==> config.mk <==
export PLATFORM = asap7
export DESIGN_NAME = pipe_rca_addsub
export DESIGN_NICKNAME = d
export VERILOG_FILES = /design/src/rtl/pipe_rca_addsub.sv
export SDC_FILE = /design/constraint.sdc
export NUM_CORES = 1
export LEC_CHECK = 0
export ABC_AREA = 1
export CORE_UTILIZATION = 50
export CORNER = WC
export DETAILED_ROUTE_END_ITERATION = 6
export DONT_BUFFER_PORTS = 1
export GPL_ROUTABILITY_DRIVEN = 0
export PLACE_DENSITY_LB_ADDON = 0.2
export SLEW_MARGIN = 20
export SYNTH_ARGS = -nofsm -noshare
export SYNTH_HDL_FRONTEND = slang
export SYNTH_SLANG_ARGS = --single-unit
==> constraint.sdc <==
# times in ps, capacitances in fF
create_clock -name clk -period 688 [get_ports clk]
set_clock_uncertainty 20 [all_clocks]
set_input_delay 137.6 -clock clk [delete_from_list [all_inputs] [get_ports clk]]
set_output_delay 137.6 -clock clk [all_outputs]
set_load 3 [all_outputs]
==> src/rtl/pipe_rca_addsub.sv <==
// Pipelined ripple-carry adder/subtractor: a WIDTH-bit carry chain split into
// STAGES registered chunks, with a global-stall valid/ready stream on both sides.
module pipe_rca_addsub #(
    parameter int WIDTH  = 16,
    parameter int STAGES = 4
) (
    input  logic             clk,
    input  logic             rst_n,
    input  logic             in_valid,
    output logic             in_ready,
    input  logic [WIDTH-1:0] a,
    input  logic [WIDTH-1:0] b,
    input  logic             cin,
    input  logic             sub,
    output logic             out_valid,
    input  logic             out_ready,
    output logic [WIDTH-1:0] sum,
    output logic             cout,
    output logic             ovf
);
    localparam int CHUNK = WIDTH / STAGES;

    logic adv_s;

    assign adv_s    = ~(out_valid & ~out_ready);
    assign in_ready = adv_s;

    for (genvar k = 0; k < STAGES; k++) begin : g_stage
        // UP: operand bits not yet consumed on entry; DONE: result bits after this stage.
        localparam int UP   = WIDTH - k * CHUNK;
        localparam int DONE = (k + 1) * CHUNK;

        logic [UP-1:0]    a_up_s;
        logic [UP-1:0]    b_up_s;
        logic             carry_in_s;
        logic             sub_in_s;
        logic             vld_in_s;
        logic [DONE-1:0]  res_in_s;
        logic [CHUNK-1:0] b_eff_s;
        logic [CHUNK:0]   chunk_sum_s;
        logic             load_s;

        logic             vld_d;
        logic             vld_q;
        logic             carry_d;
        logic             carry_q;
        logic [DONE-1:0]  res_d;
        logic [DONE-1:0]  res_q;

        if (k == 0) begin : g_src
            assign a_up_s     = a;
            assign b_up_s     = b;
            assign sub_in_s   = sub;
            // Subtract runs as a + ~b + !cin, so the borrow-in flips here.
            assign carry_in_s = cin ^ sub;
            assign vld_in_s   = in_valid;
            assign res_in_s   = chunk_sum_s[CHUNK-1:0];
        end else begin : g_src
            assign a_up_s     = g_stage[k-1].g_fwd.a_rem_q;
            assign b_up_s     = g_stage[k-1].g_fwd.b_rem_q;
            assign sub_in_s   = g_stage[k-1].g_fwd.sub_q;
            assign carry_in_s = g_stage[k-1].carry_q;
            assign vld_in_s   = g_stage[k-1].vld_q;
            assign res_in_s   = {chunk_sum_s[CHUNK-1:0], g_stage[k-1].res_q};
        end

        assign b_eff_s     = b_up_s[CHUNK-1:0] ^ {CHUNK{sub_in_s}};
        assign chunk_sum_s = {1'b0, a_up_s[CHUNK-1:0]} + {1'b0, b_eff_s}
                           + {{CHUNK{1'b0}}, carry_in_s};
        assign load_s      = adv_s & vld_in_s;

        // Valid advances on every free cycle; data loads only for real beats so bubbles keep it.
        always_comb begin
            vld_d   = vld_q;
            carry_d = carry_q;
            res_d   = res_q;
            if (adv_s) begin
                vld_d = vld_in_s;
            end else begin
                vld_d = vld_q;
            end
            if (load_s) begin
                carry_d = chunk_sum_s[CHUNK];
                res_d   = res_in_s;
            end else begin
                carry_d = carry_q;
                res_d   = res_q;
            end
        end

        // Stage valid, chunk carry and accumulated result registers.
        always_ff @(posedge clk or negedge rst_n) begin
            if (!rst_n) begin
                vld_q   <= 1'b0;
                carry_q <= 1'b0;
                res_q   <= '0;
            end else begin
                vld_q   <= vld_d;
                carry_q <= carry_d;
                res_q   <= res_d;
            end
        end

        if (k < STAGES - 1) begin : g_fwd
            logic [UP-CHUNK-1:0] a_rem_d;
            logic [UP-CHUNK-1:0] a_rem_q;
            logic [UP-CHUNK-1:0] b_rem_d;
            logic [UP-CHUNK-1:0] b_rem_q;
            logic                sub_d;
            logic                sub_q;

            // Skew the unconsumed operand bits and the mode forward with the beat.
            always_comb begin
                a_rem_d = a_rem_q;
                b_rem_d = b_rem_q;
                sub_d   = sub_q;
                if (load_s) begin
                    a_rem_d = a_up_s[UP-1:CHUNK];
                    b_rem_d = b_up_s[UP-1:CHUNK];
                    sub_d   = sub_in_s;
                end else begin
                    a_rem_d = a_rem_q;
                    b_rem_d = b_rem_q;
                    sub_d   = sub_q;
                end
            end

            // Skewed operand registers.
            always_ff @(posedge clk or negedge rst_n) begin
                if (!rst_n) begin
                    a_rem_q <= '0;
                    b_rem_q <= '0;
                    sub_q   <= 1'b0;
                end else begin
                    a_rem_q <= a_rem_d;
                    b_rem_q <= b_rem_d;
                    sub_q   <= sub_d;
                end
            end
        end

        if (k == STAGES - 1) begin : g_last
            logic ovf_d;
            logic ovf_q;

            // Carry into the MSB is recovered as a ^ b ^ sum at that bit.
            always_comb begin
                ovf_d = ovf_q;
                if (load_s) begin
                    ovf_d = a_up_s[CHUNK-1] ^ b_eff_s[CHUNK-1] ^ chunk_sum_s[CHUNK-1]
                          ^ chunk_sum_s[CHUNK];
                end else begin
                    ovf_d = ovf_q;
                end
            end

            // Signed-overflow output register.
            always_ff @(posedge clk or negedge rst_n) begin
                if (!rst_n) begin
                    ovf_q <= 1'b0;
                end else begin
                    ovf_q <= ovf_d;
                end
            end
        end
    end

    assign out_valid = g_stage[STAGES-1].vld_q;
    assign sum       = g_stage[STAGES-1].res_q;
    assign cout      = g_stage[STAGES-1].carry_q;
    assign ovf       = g_stage[STAGES-1].g_last.ovf_q;

endmodule

After elaboration in Yosys (flattened, before gate mapping)

Cells that the tools add are included.

Register bits after elaboration: 100
Logic and storage cells: 45
Output and inout port bits: 20
Input port bits: 38

Add/subtract/negate cells: 8
Bitwise operators: 15

Operator list:

| cell                 | count |
|---|---|
| adder 4 x 4 -> 5 bit | 4 |
| adder 5 x 1 -> 5 bit | 4 |
| XOR 4 bit            | 4 |
| bitwise AND 1 bit    | 5 |
| XOR 1 bit            | 4 |
| NOT 1 bit            | 2 |

Depth between registers and ports, before layout

Gate-level depths: netlist (run 1).

Depth in word-level cells: 5
Depth in mapped cells: 11
Depth with buffers taken out: 10

Worst setup path after synthesis (run 1)

Ideal clock, no wire load.

Path type: input-to-reg
Start: in sub
End: reg g_stage[0].res_q[2]
Stages on the path: 8
Required time: 633.4 ps
Buffers on the path: 1
Path slack: 144.2 ps
Arrival: 489.2 ps
Library setup time: 34.6 ps
Path through: BUFx3 XNOR2x2 FAx1 FAx1 INVx1 FAx1 NOR2x1 AO21x1

Word-level cells in the longest chain between the ends: 3
Elaborated cells on any way between the ends: 4
Those cells by class: add/sub: 2; bitwise: 2

RTL lines:

| element                  | line | source |
|---|---|---|
| from (decl)              | 14   | `input logic sub,` |
| XOR 4 bit                | 67   | `assign b_eff_s = b_up_s[CHUNK-1:0] ^ {CHUNK{sub_in_s}};` |
| adder 4 x 4 -> 5 bit     | 68   | `assign chunk_sum_s = {1'b0, a_up_s[CHUNK-1:0]} + {1'b0, b_eff_s}` |
| adder 5 x 1 -> 5 bit (*) | 69   | `+ {{CHUNK{1'b0}}, carry_in_s};` |
| to (signal assigned)     | 100  | `res_q <= res_d;` |
| to (decl)                | 48   | `logic [DONE-1:0] res_q;` |

Mark *: on every way between the ends. The rest lies on a longest branch, timed or not.
A chain may end at the register's enable or synchronous reset.

Worst setup path in the final report (run 1)

Start: reg g_stage[2].g_fwd.sub_q
End: reg g_stage[3].res_q[14] (netlist: sum[14])

Word-level cells in the longest chain between the ends: 3

RTL lines:

| element                | line | source |
|---|---|---|
| from (decl)            | 110  | `logic sub_q;` |
| from (signal assigned) | 137  | `sub_q <= sub_d;` |
| XOR 4 bit              | 67   |  |
| adder 4 x 4 -> 5 bit   | 68   |  |
| adder 5 x 1 -> 5 bit   | 69   |  |
| to (signal assigned)   | 100  |  |
| to (decl)              | 48   |  |

No other way between the ends.

==> results.sh, run 1 <==
export IMPL_status="complete, no violations"
export IMPL_p_switching_uw=246
export IMPL_post_dp_hpwl_um=790
export IMPL_crit_type="register to register"
export IMPL_num_vias=4058
export IMPL_grt_use_m2=0.169
export IMPL_die_width_um=14.2
export IMPL_synth_area_leader_cell="DFFASRHQNx1"
export IMPL_ant_nets=0
export IMPL_syn2layout_area_growth_pct=8.58
export IMPL_cp_cell_sequence="XNOR2x2 > FAx1 > INVx1 > FAx1 > FAx1 > NOR2x1 > AO21x1"
export IMPL_portBuffers=0
export IMPL_drt_drc_violations_left=0
export IMPL_layout_nets=618
export IMPL_p_per_area_nw_per_um2=7540
export IMPL_synth_cell_types=25
export IMPL_rsz0062_at_grt="no"
export IMPL_avgSynthCellArea_sq_um=0.155
export IMPL_hold_path_class="primary input to register"
export IMPL_cp_end_kind="register"
export IMPL_rows=44
export IMPL_seq_area_sq_um=37.9
export IMPL_maxSlewHeadroom=0.366
export IMPL_setup_viol=0
export IMPL_syn_instance_count=477
export IMPL_critPathCapture="sum[14]"
export IMPL_first_global_vias=3800
export IMPL_crit_path_max_fanout=7
export IMPL_swShare=0.406
export IMPL_clk_pin_slew_ps=42
export IMPL_comb_power_share=0.476
export IMPL_p_int_uw=359
export IMPL_die_area_sq_um=200
export IMPL_cts_buffer_depth=2
export IMPL_p_leak_uw=0.610
export IMPL_startpoint_type="register"
export IMPL_yosys_top_cells_count="DFFASRHQNx1 (100), AO21x1 (87), NOR2x1 (66)"
export IMPL_die_y_um=14.2
export IMPL_cts_tree="done"
export IMPL_rr_worst_depth=7
export IMPL_maxSlewViolCount=0
export IMPL_synth_top_cell_area_share=0.513
export IMPL_cp_num_buf_inv=1
export IMPL_overflow=0
export IMPL_start_util=0.514
export IMPL_grtUsageTotal=0.0705
export IMPL_startpoint="g_stage[2].g_fwd.sub_q"
export IMPL_power_frac_clock=0.121
export IMPL_netlist_area_sq_um=73.9
export IMPL_insertion_delay_ps=95
export IMPL_clock_fmax_mhz=1760
export IMPL_core_area_sq_um=144
export IMPL_finalSetupTns_ps=0
export IMPL_cts_root_buf="BUFx4"
export IMPL_grt_pass1_wl_mm=1.80
export IMPL_yosysMostFrequentCell="DFFASRHQNx1"
export IMPL_rrSetupSlack_ps=121
export IMPL_cp_num_cells=7
export IMPL_fillers=769
export IMPL_io_pins=58
export IMPL_cp_top_family="adder cells"
export IMPL_ys_seq_area_frac=0.513
export IMPL_firstDrtPassIters=3
export IMPL_cp_slowest_cell="DFFASRHQNx1"
export IMPL_period_needed_ps=567
export IMPL_synth_flop_cell="DFFASRHQNx1"
export IMPL_antenna_cells=0
export IMPL_worstPathArrival_ps=641
export IMPL_required_ps=762
export IMPL_p_seq_frac=0.403
export IMPL_fin_hold_ws_ps=20.4
export IMPL_power_uw=605
export IMPL_multi_input_area_sq_um=30.4
export IMPL_dp_worst_setup_slack_ps=119
export IMPL_synth_area_leaders="DFFASRHQNx1 (51%), AO21x1 (10%), NOR2x1 (7.8%)"
export IMPL_drv_cap=0
export IMPL_grt_use_m4=0.0246
export IMPL_hold_violations=0
export IMPL_m3_usage=0.129
export IMPL_htree_levels=3
export IMPL_async_flop_share=1.00
export IMPL_numClockSinks=100
export IMPL_cp_slowest_stage_delay_ps=138
export IMPL_worst_slew_pin_slew_ps=203
export IMPL_fin_crit_sh=0.824
export IMPL_vias_per_cell=6.16
export IMPL_top_usage_layer="M2"
export IMPL_ys_warn_count=1
export IMPL_drive_above_1_share=0.0981
export IMPL_timing_rr_end="sum[14]"
export IMPL_numCtsBuffers=9
export IMPL_ir_worst_vdd_v=0.00177
export IMPL_wl_per_cell_um=1.62
export IMPL_dr_first_iter_drc_count=153
export IMPL_fin_ws_ps=121
export IMPL_reg2reg_from="g_stage[2].g_fwd.sub_q"
export IMPL_cpMostUsedCell="FAx1"
export IMPL_drt_wl_total_mm=1.07
export IMPL_grt_max_degree=101
export IMPL_yosys_register_bits=100
export IMPL_final_util=0.558
-- logic make-up (layout without fill, tap and decap cells) --
group,after synthesis,after routing,share of synthesized area
compound gates,146,146,0.196
xor+xnor,19,19,0.0412
fa+ha+maj,15,15,0.0385
other cells,1,100,0.000592
flops,100,100,0.513
buf+inv,88,83,0.0754
simple gates,108,108,0.135
-- area by class of cell --
cell class                      count  share of cell area
Clock buffer                       13              0.0193
Tie cell                          100              0.0545
Tap cell                           88              0.0320
Clock inverter                      1            0.000909
Sequential cell                   100               0.473
Timing Repair Buffer                5             0.00636
Multi-Input combinational cell    288               0.378
Inverter                           64              0.0360
-- layer usage --
metal	up-vias	wire length, um
M1	1557	-
M2	2295	441
M3	170	501
M4	36	82
M5	0	41
M6	0	0
M7	-	0
-- through the flow --
stage	instance area [sq um]	instances
6_report	80.2	659
3_5_place_dp	78.4	644
3_3_place_gp	78.4	644
4_1_cts	80.2	659
5_1_grt	80.2	659
2_1_floorplan	78.2	576
-- worst min-delay path by stage --
stage | depth (start not counted) | start | end | slack, ps
6_report | 1 | a[7] | g_stage[0].g_fwd.a_rem_q[3] | 20
5_1_grt | 1 | b[7] | g_stage[0].g_fwd.b_rem_q[3] | 11
4_1_cts | 1 | a[6] | g_stage[0].g_fwd.a_rem_q[2] | 18
3_5_place_dp | 1 | g_stage[2].vld_q | out_valid | 61
3_3_place_gp | 1 | g_stage[2].vld_q | out_valid | 60
2_1_floorplan | 1 | g_stage[2].vld_q | out_valid | 58
-- power by group through the flow --
stage               registers [uW]  clock network (uW)  logic (uW)
floorplan                      240                   0         282
detailed placement             248                   0         288
global placement               248                   0         285
CTS                            244                74.1         291
global route                   248                78.5         307
finish                         244                73.0         288
-- flip-flops by register name, summed over array words and instances (netlist names), 3 cells and up --
signal                 flops
g_stage.g_fwd.a_rem_q     24
g_stage.carry_q            3
g_stage.res_q             24
sum                       16
g_stage.g_fwd.b_rem_q     24
g_stage.vld_q              3
g_stage.g_fwd.sub_q        3
-- cell usage in the layout (no fill, tap or decap), types with 2 or more instances in the layout --
cell type,Yosys,layout
NOR2x2,2,2
OA21x2,4,4
INVx1,60,59
XNOR2x2,6,6
MAJx2,3,3
NOR3x1,3,3
NAND3x1,3,3
AO21x1,87,87
BUFx8,0,3
TIEHIx1,1,100
NOR2x1,66,66
INVx3,1,2
OAI21x1,42,42
BUFx4,0,9
AND2x2,4,4
NAND2x1,30,30
INVx2,3,4
AOI21x1,12,12
BUFx2,7,4
XOR2x2,13,13
FAx1,12,12
DFFASRHQNx1,100,100
-- worst reg2reg max path: stages (launching register included) --
cell and delay (ps):
DFFASRHQNx1 138, XNOR2x2 78, FAx1 31, INVx1 28
FAx1 70, FAx1 133, NOR2x1 31, AO21x1 38
-- repair_timing --
| action | 4_1_cts | 5_1_grt |
|---|---|---|
| hold buffers | 1 | 0 |
| setup buffers | 0 | 0 |
| endpoints found under the hold margin | 100 | 0 |
(Power assumes the default switching activity.)
==> run 2, diff against run 1 <==
clock period = 543 ps   (was 688 ps; I/O delays follow)
==> run 2 against run 1 <==
Against the previous run:
- critical path type unchanged
- setup slack lost 95 ps
- non-clock buffer count grew 29
- cell area grew 3.0%
- sequential power grew 25%
- clock-buffer cell count grew 2
- combinational power grew 30%
- global-route usage grew 0.25 points
- die area is the same
- fmax grew 9.7%
- register-to-register slack lost 95 ps
==> results.sh, run 2 (same netlist as run 1, synthesis figures left out) <==
export IMPL_syn2layout_area_growth_pct=11.8
export IMPL_drt_m2_wl_um=441
export IMPL_fin_crit_sh=0.952
export IMPL_ir_worst_vdd_v=0.00219
export IMPL_antenna_cells=0
export IMPL_largestRegisters="g_stage.g_fwd.a_rem_q (24), g_stage.g_fwd.b_rem_q (24), g_stage.res_q (24)"
export IMPL_wl_per_cell_um=1.58
export IMPL_dr_wl_m3_um=526
export IMPL_io_pins=58
export IMPL_drt_drc_violations_left=0
export IMPL_hold_violations=0
export IMPL_p_leak_uw=0.644
export IMPL_worstPathArrival_ps=587
export IMPL_drt_wl_total_mm=1.09
export IMPL_required_ps=613
export IMPL_core_area_sq_um=144
export IMPL_numCtsBuffers=9
export IMPL_ant_nets=0
export IMPL_cts_setup_buffers=0
export IMPL_final_util=0.575
export IMPL_cts_tree="done"
export IMPL_maxSlewViolCount=0
export IMPL_cp_end_kind="register"
export IMPL_die_y_um=14.2
export IMPL_reg2reg_from="g_stage[2].g_fwd.sub_q"
export IMPL_layout_nets=647
export IMPL_startpoint_type="register"
export IMPL_cts_buffer_depth=2
export IMPL_rsz0062_at_grt="no"
export IMPL_period_needed_ps=517
export IMPL_drv_cap=0
export IMPL_multi_input_area_sq_um=30.4
export IMPL_hold_path_class="primary input to asynchronous set/reset pin"
export IMPL_htree_levels=3
export IMPL_maxSlewHeadroom=0.200
export IMPL_die_width_um=14.2
export IMPL_numClockSinks=100
export IMPL_seq_area_sq_um=37.9
export IMPL_drive_above_1_share=0.143
export IMPL_overflow=0
export IMPL_status="complete, no violations"
export IMPL_firstDrtPassIters=4
export IMPL_insertion_delay_ps=95
export IMPL_die_area_sq_um=200
export IMPL_grt_pass1_wl_mm=1.88
export IMPL_post_dp_hpwl_um=805
export IMPL_first_global_vias=3964
export IMPL_clock_fmax_mhz=1930
export IMPL_grtUsageTotal=0.0730
export IMPL_crit_type="register to register"
export IMPL_rows=44
export IMPL_layout_common_cells="DFFASRHQNx1 (100), TIEHIx1 (100), AO21x1 (87)"
export IMPL_vias_per_cell=6.06
export IMPL_clk_pin_slew_ps=40
export IMPL_start_util=0.514
export IMPL_cts_root_buf="BUFx4"
export IMPL_num_vias=4173
export IMPL_setup_viol=0
export IMPL_p_per_area_nw_per_um2=9440
export IMPL_finalSetupTns_ps=0
export IMPL_wl_m4_um=81
export IMPL_crit_path_max_fanout=4
export IMPL_startpoint="g_stage[2].g_fwd.sub_q"
export IMPL_worst_slew_pin_slew_ps=256
export IMPL_portBuffers=0
export IMPL_grt_max_degree=101
export IMPL_dr_first_iter_drc_count=149
export IMPL_fillers=769
-- run 2: what timing repair did --
| action | CTS | global route |
|---|---|---|
| setup endpoints to repair | 0 | 0 |
| endpoints found under the hold margin | 125 | 0 |
| hold buffers | 26 | 0 |
-- run 2: final timing paths --
kind / end / slack [ps] / cells after the start
min: ovf / 4 / 1
min in group clk: g_stage[0].g_fwd.b_rem_q[0] / 17 / 2
max in group asynchronous: g_stage[2].res_q[5] / 405 / 1
min reg2reg: g_stage[2].g_fwd.b_rem_q[2] / 57 / 1
max: sum[14] / 26 / 7
max reg2reg: sum[14] / 26 / 7
-- run 2: cell type report --
| cell class | instances | area share |
|---|---|---|
| Sequential cell | 100 | 0.459 |
| Multi-Input combinational cell | 288 | 0.367 |
| Tie cell | 100 | 0.0529 |
| Inverter | 64 | 0.0349 |
| Timing Repair Buffer | 34 | 0.0318 |
| Tap cell | 88 | 0.0311 |
| Clock buffer | 15 | 0.0229 |
-- run 2: critical path, stage by stage (launching register included) --
cell,delay [ps]
DFFASRHQNx1,97
XNOR2x2,63
FAx1,31
INVx1,28
FAx1,72
FAx1,133
NOR2x1,30
AO21x1,38
-- run 2: report_power, final --
group          switching [uW]  leakage (uW)  internal, uW
registers                47.0         0.228           258
logic                     215         0.382           158
clock network            50.9        0.0332          50.1
total                     313         0.644           467
-- run 2: metrics by stage --
stage	cell area [sq um]	total power (uW)	cells	hold slack, ps	setup WS (ps)
after floorplan	78.2	661	576	58.2	27.5
after global placement	78.7	676	648	59.3	36.6
after detailed placement	78.7	681	648	60.3	29.2
after CTS	82.6	786	689	14.2	21.6
after global routing	82.6	815	689	3.90	1.43
final	82.6	780	689	4.07	26.1
-- run 2: per-layer routing --
layer | up-vias | part of all wire | GRT usage
M1 | 1616 | - | -
M7 | - | 0 | 0
M4 | 36 | 0.075 | 0.0240
M5 | 0 | 0.033 | 0.0237
M3 | 173 | 0.48 | 0.140
M2 | 2348 | 0.41 | 0.172
M6 | 0 | 0 | 0
==> run 3, diff against run 2 <==
PLACE_DENSITY = 0.76   (was unset)
PLACE_DENSITY_LB_ADDON = unset   (was 0.2)
==> run 3 against run 2 <==
Against the previous run:
- setup slack better by 5.5 ps
- flip-flop and latch count stayed put
- largest power group unchanged
- clock-buffer cell count fell by 6
- critical endpoint unchanged
- total power is 1.3% lower
==> results.sh, run 3 (same netlist as run 1, synthesis figures left out) <==
export IMPL_ant_nets=0
export IMPL_maxSlewHeadroom=0.354
export IMPL_grt_max_degree=101
export IMPL_start_util=0.514
export IMPL_maxSlewViolCount=0
export IMPL_drt_wl_total_mm=1.09
export IMPL_p_leak_uw=0.636
export IMPL_startpoint_type="register"
export IMPL_swShare=0.420
export IMPL_clock_fmax_mhz=1960
export IMPL_layout_common_cells="DFFASRHQNx1 (100), TIEHIx1 (100), AO21x1 (87)"
export IMPL_layout_nets=649
export IMPL_htree_levels=3
export IMPL_period_needed_ps=511
export IMPL_vias_per_cell=6.09
export IMPL_fin_ws_ps=31.6
export IMPL_p_switching_uw=324
export IMPL_p_seq_frac=0.397
export IMPL_setup_viol=0
export IMPL_cp_end_kind="register"
export IMPL_rows=44
export IMPL_final_util=0.575
export IMPL_die_y_um=14.2
export IMPL_fin_hold_ws_ps=9.22
export IMPL_drv_cap=0
export IMPL_portBuffers=0
export IMPL_finalSetupTns_ps=0
export IMPL_die_width_um=14.2
export IMPL_numCtsBuffers=9
export IMPL_rsz0062_at_grt="no"
export IMPL_cp_slowest_cell="FAx1"
export IMPL_post_dp_hpwl_um=808
export IMPL_grtUsageTotal=0.0717
export IMPL_firstDrtPassIters=4
export IMPL_grt_pass1_wl_mm=1.85
export IMPL_p_int_uw=446
export IMPL_dr_first_iter_drc_count=116
export IMPL_power_frac_clock=0.114
export IMPL_p_per_area_nw_per_um2=9330
export IMPL_status="complete, no violations"
export IMPL_cts_setup_buffers=0
export IMPL_dp_worst_setup_slack_ps=21.4
export IMPL_cp_slowest_stage_delay_ps=131
export IMPL_cts_root_buf="BUFx4"
export IMPL_first_global_vias=3973
export IMPL_hold_path_class="primary input to asynchronous set/reset pin"
export IMPL_core_area_sq_um=144
export IMPL_overflow=0
export IMPL_die_area_sq_um=200
export IMPL_clk_pin_slew_ps=43
export IMPL_cpMostUsedCell="FAx1"
export IMPL_insertion_delay_ps=98
export IMPL_worst_slew_pin_slew_ps=207
export IMPL_fin_crit_sh=0.942
export IMPL_antenna_cells=0
export IMPL_cts_tree="done"
export IMPL_worstPathArrival_ps=585
export IMPL_syn2layout_area_growth_pct=11.8
export IMPL_wl_per_cell_um=1.58
export IMPL_largestRegisters="g_stage.g_fwd.a_rem_q (24), g_stage.g_fwd.b_rem_q (24), g_stage.res_q (24)"
export IMPL_io_pins=58
export IMPL_ir_worst_vdd_v=0.00250
export IMPL_cts_buffer_depth=2
export IMPL_crit_type="register to register"
export IMPL_num_vias=4211
export IMPL_comb_power_share=0.490
export IMPL_required_ps=616
export IMPL_drt_drc_violations_left=0
export IMPL_drive_above_1_share=0.147
export IMPL_crit_path_max_fanout=4
export IMPL_cp_cell_sequence="XNOR2x2 > FAx1 > INVx1 > FAx1 > FAx1 > NOR2x1 > AO21x1"
export IMPL_numClockSinks=100
export IMPL_hold_violations=0
## run 3: changes by cell type in the layout (fill, tap and decap cells not counted), sizes merged
cell,change
BUF,-4
CKINVDC,+1
INV,+6
## run 3: power groups by stage
stage	Sequential, uW	Clock, uW	Combinational [uW]
finish	306	87.4	377
global route	311	93.6	401
global placement	310	0	367
CTS	306	89.1	380
floorplan	304	0	357
detailed placement	312	0	373
## run 3: path summary, 6_finish.rpt
path / depth (start not counted) / endpoint / slack (ps) / from
worst max-delay path: 7 / sum[14] / 32 / g_stage[2].g_fwd.b_rem_q[0]
worst min register to register: 1 / g_stage[1].g_fwd.b_rem_q[4] / 54 / g_stage[0].g_fwd.b_rem_q[8]
worst min-delay path: 1 / g_stage[0].g_fwd.a_rem_q[9] / 9 / rst_n
max in group asynchronous: 1 / sum[2] / 425 / rst_n
worst max register to register: 7 / sum[14] / 32 / g_stage[2].g_fwd.b_rem_q[0]
min in group clk: 4 / g_stage[0].carry_q / 10 / a[3]
## run 3: metrics by stage
stage	area, sq um	cells	total power, uW
floorplan	78.2	576	661
finish	82.6	692	770
CTS	82.6	692	776
global route	82.6	692	805
detailed placement	78.8	650	685
global placement	78.8	650	677
## run 3: area by class of cell
| cell class | count | area (sq um) |
|---|---|---|
| multi-input combinational | 288 | 30.4 |
| inverter | 64 | 2.89 |
| fill | 697 | 61.1 |
| clock inverter | 7 | 0.816 |
| tap | 88 | 2.57 |
| sequential | 100 | 37.9 |
| tie | 100 | 4.37 |
| clock buffer | 9 | 0.919 |
| timing repair buffer | 36 | 2.74 |
## run 3: routing by layer
layer | global-route usage | wire, um
M2 | 0.171 | 437
M3 | 0.133 | 514
M4 | 0.0336 | 116
M5 | 0.0179 | 22
M6 | 0 | 0
M7 | 0 | 0
## run 3: critical path: cells and delay by family, from the launching register on
family	cells	cell delay, ps
AOI/OAI and AO/OA	1	36
xor gates and xnor gates	1	62
DFF	1	99
and+or+nand+nor	1	32
adders and majority gates	3	230
buffers and inverters	1	29
## run 3: what timing repair did
item                       CTS  global route
hold endpoints to repair   125             0
setup endpoints to repair    0             2
hold buffers                26             0
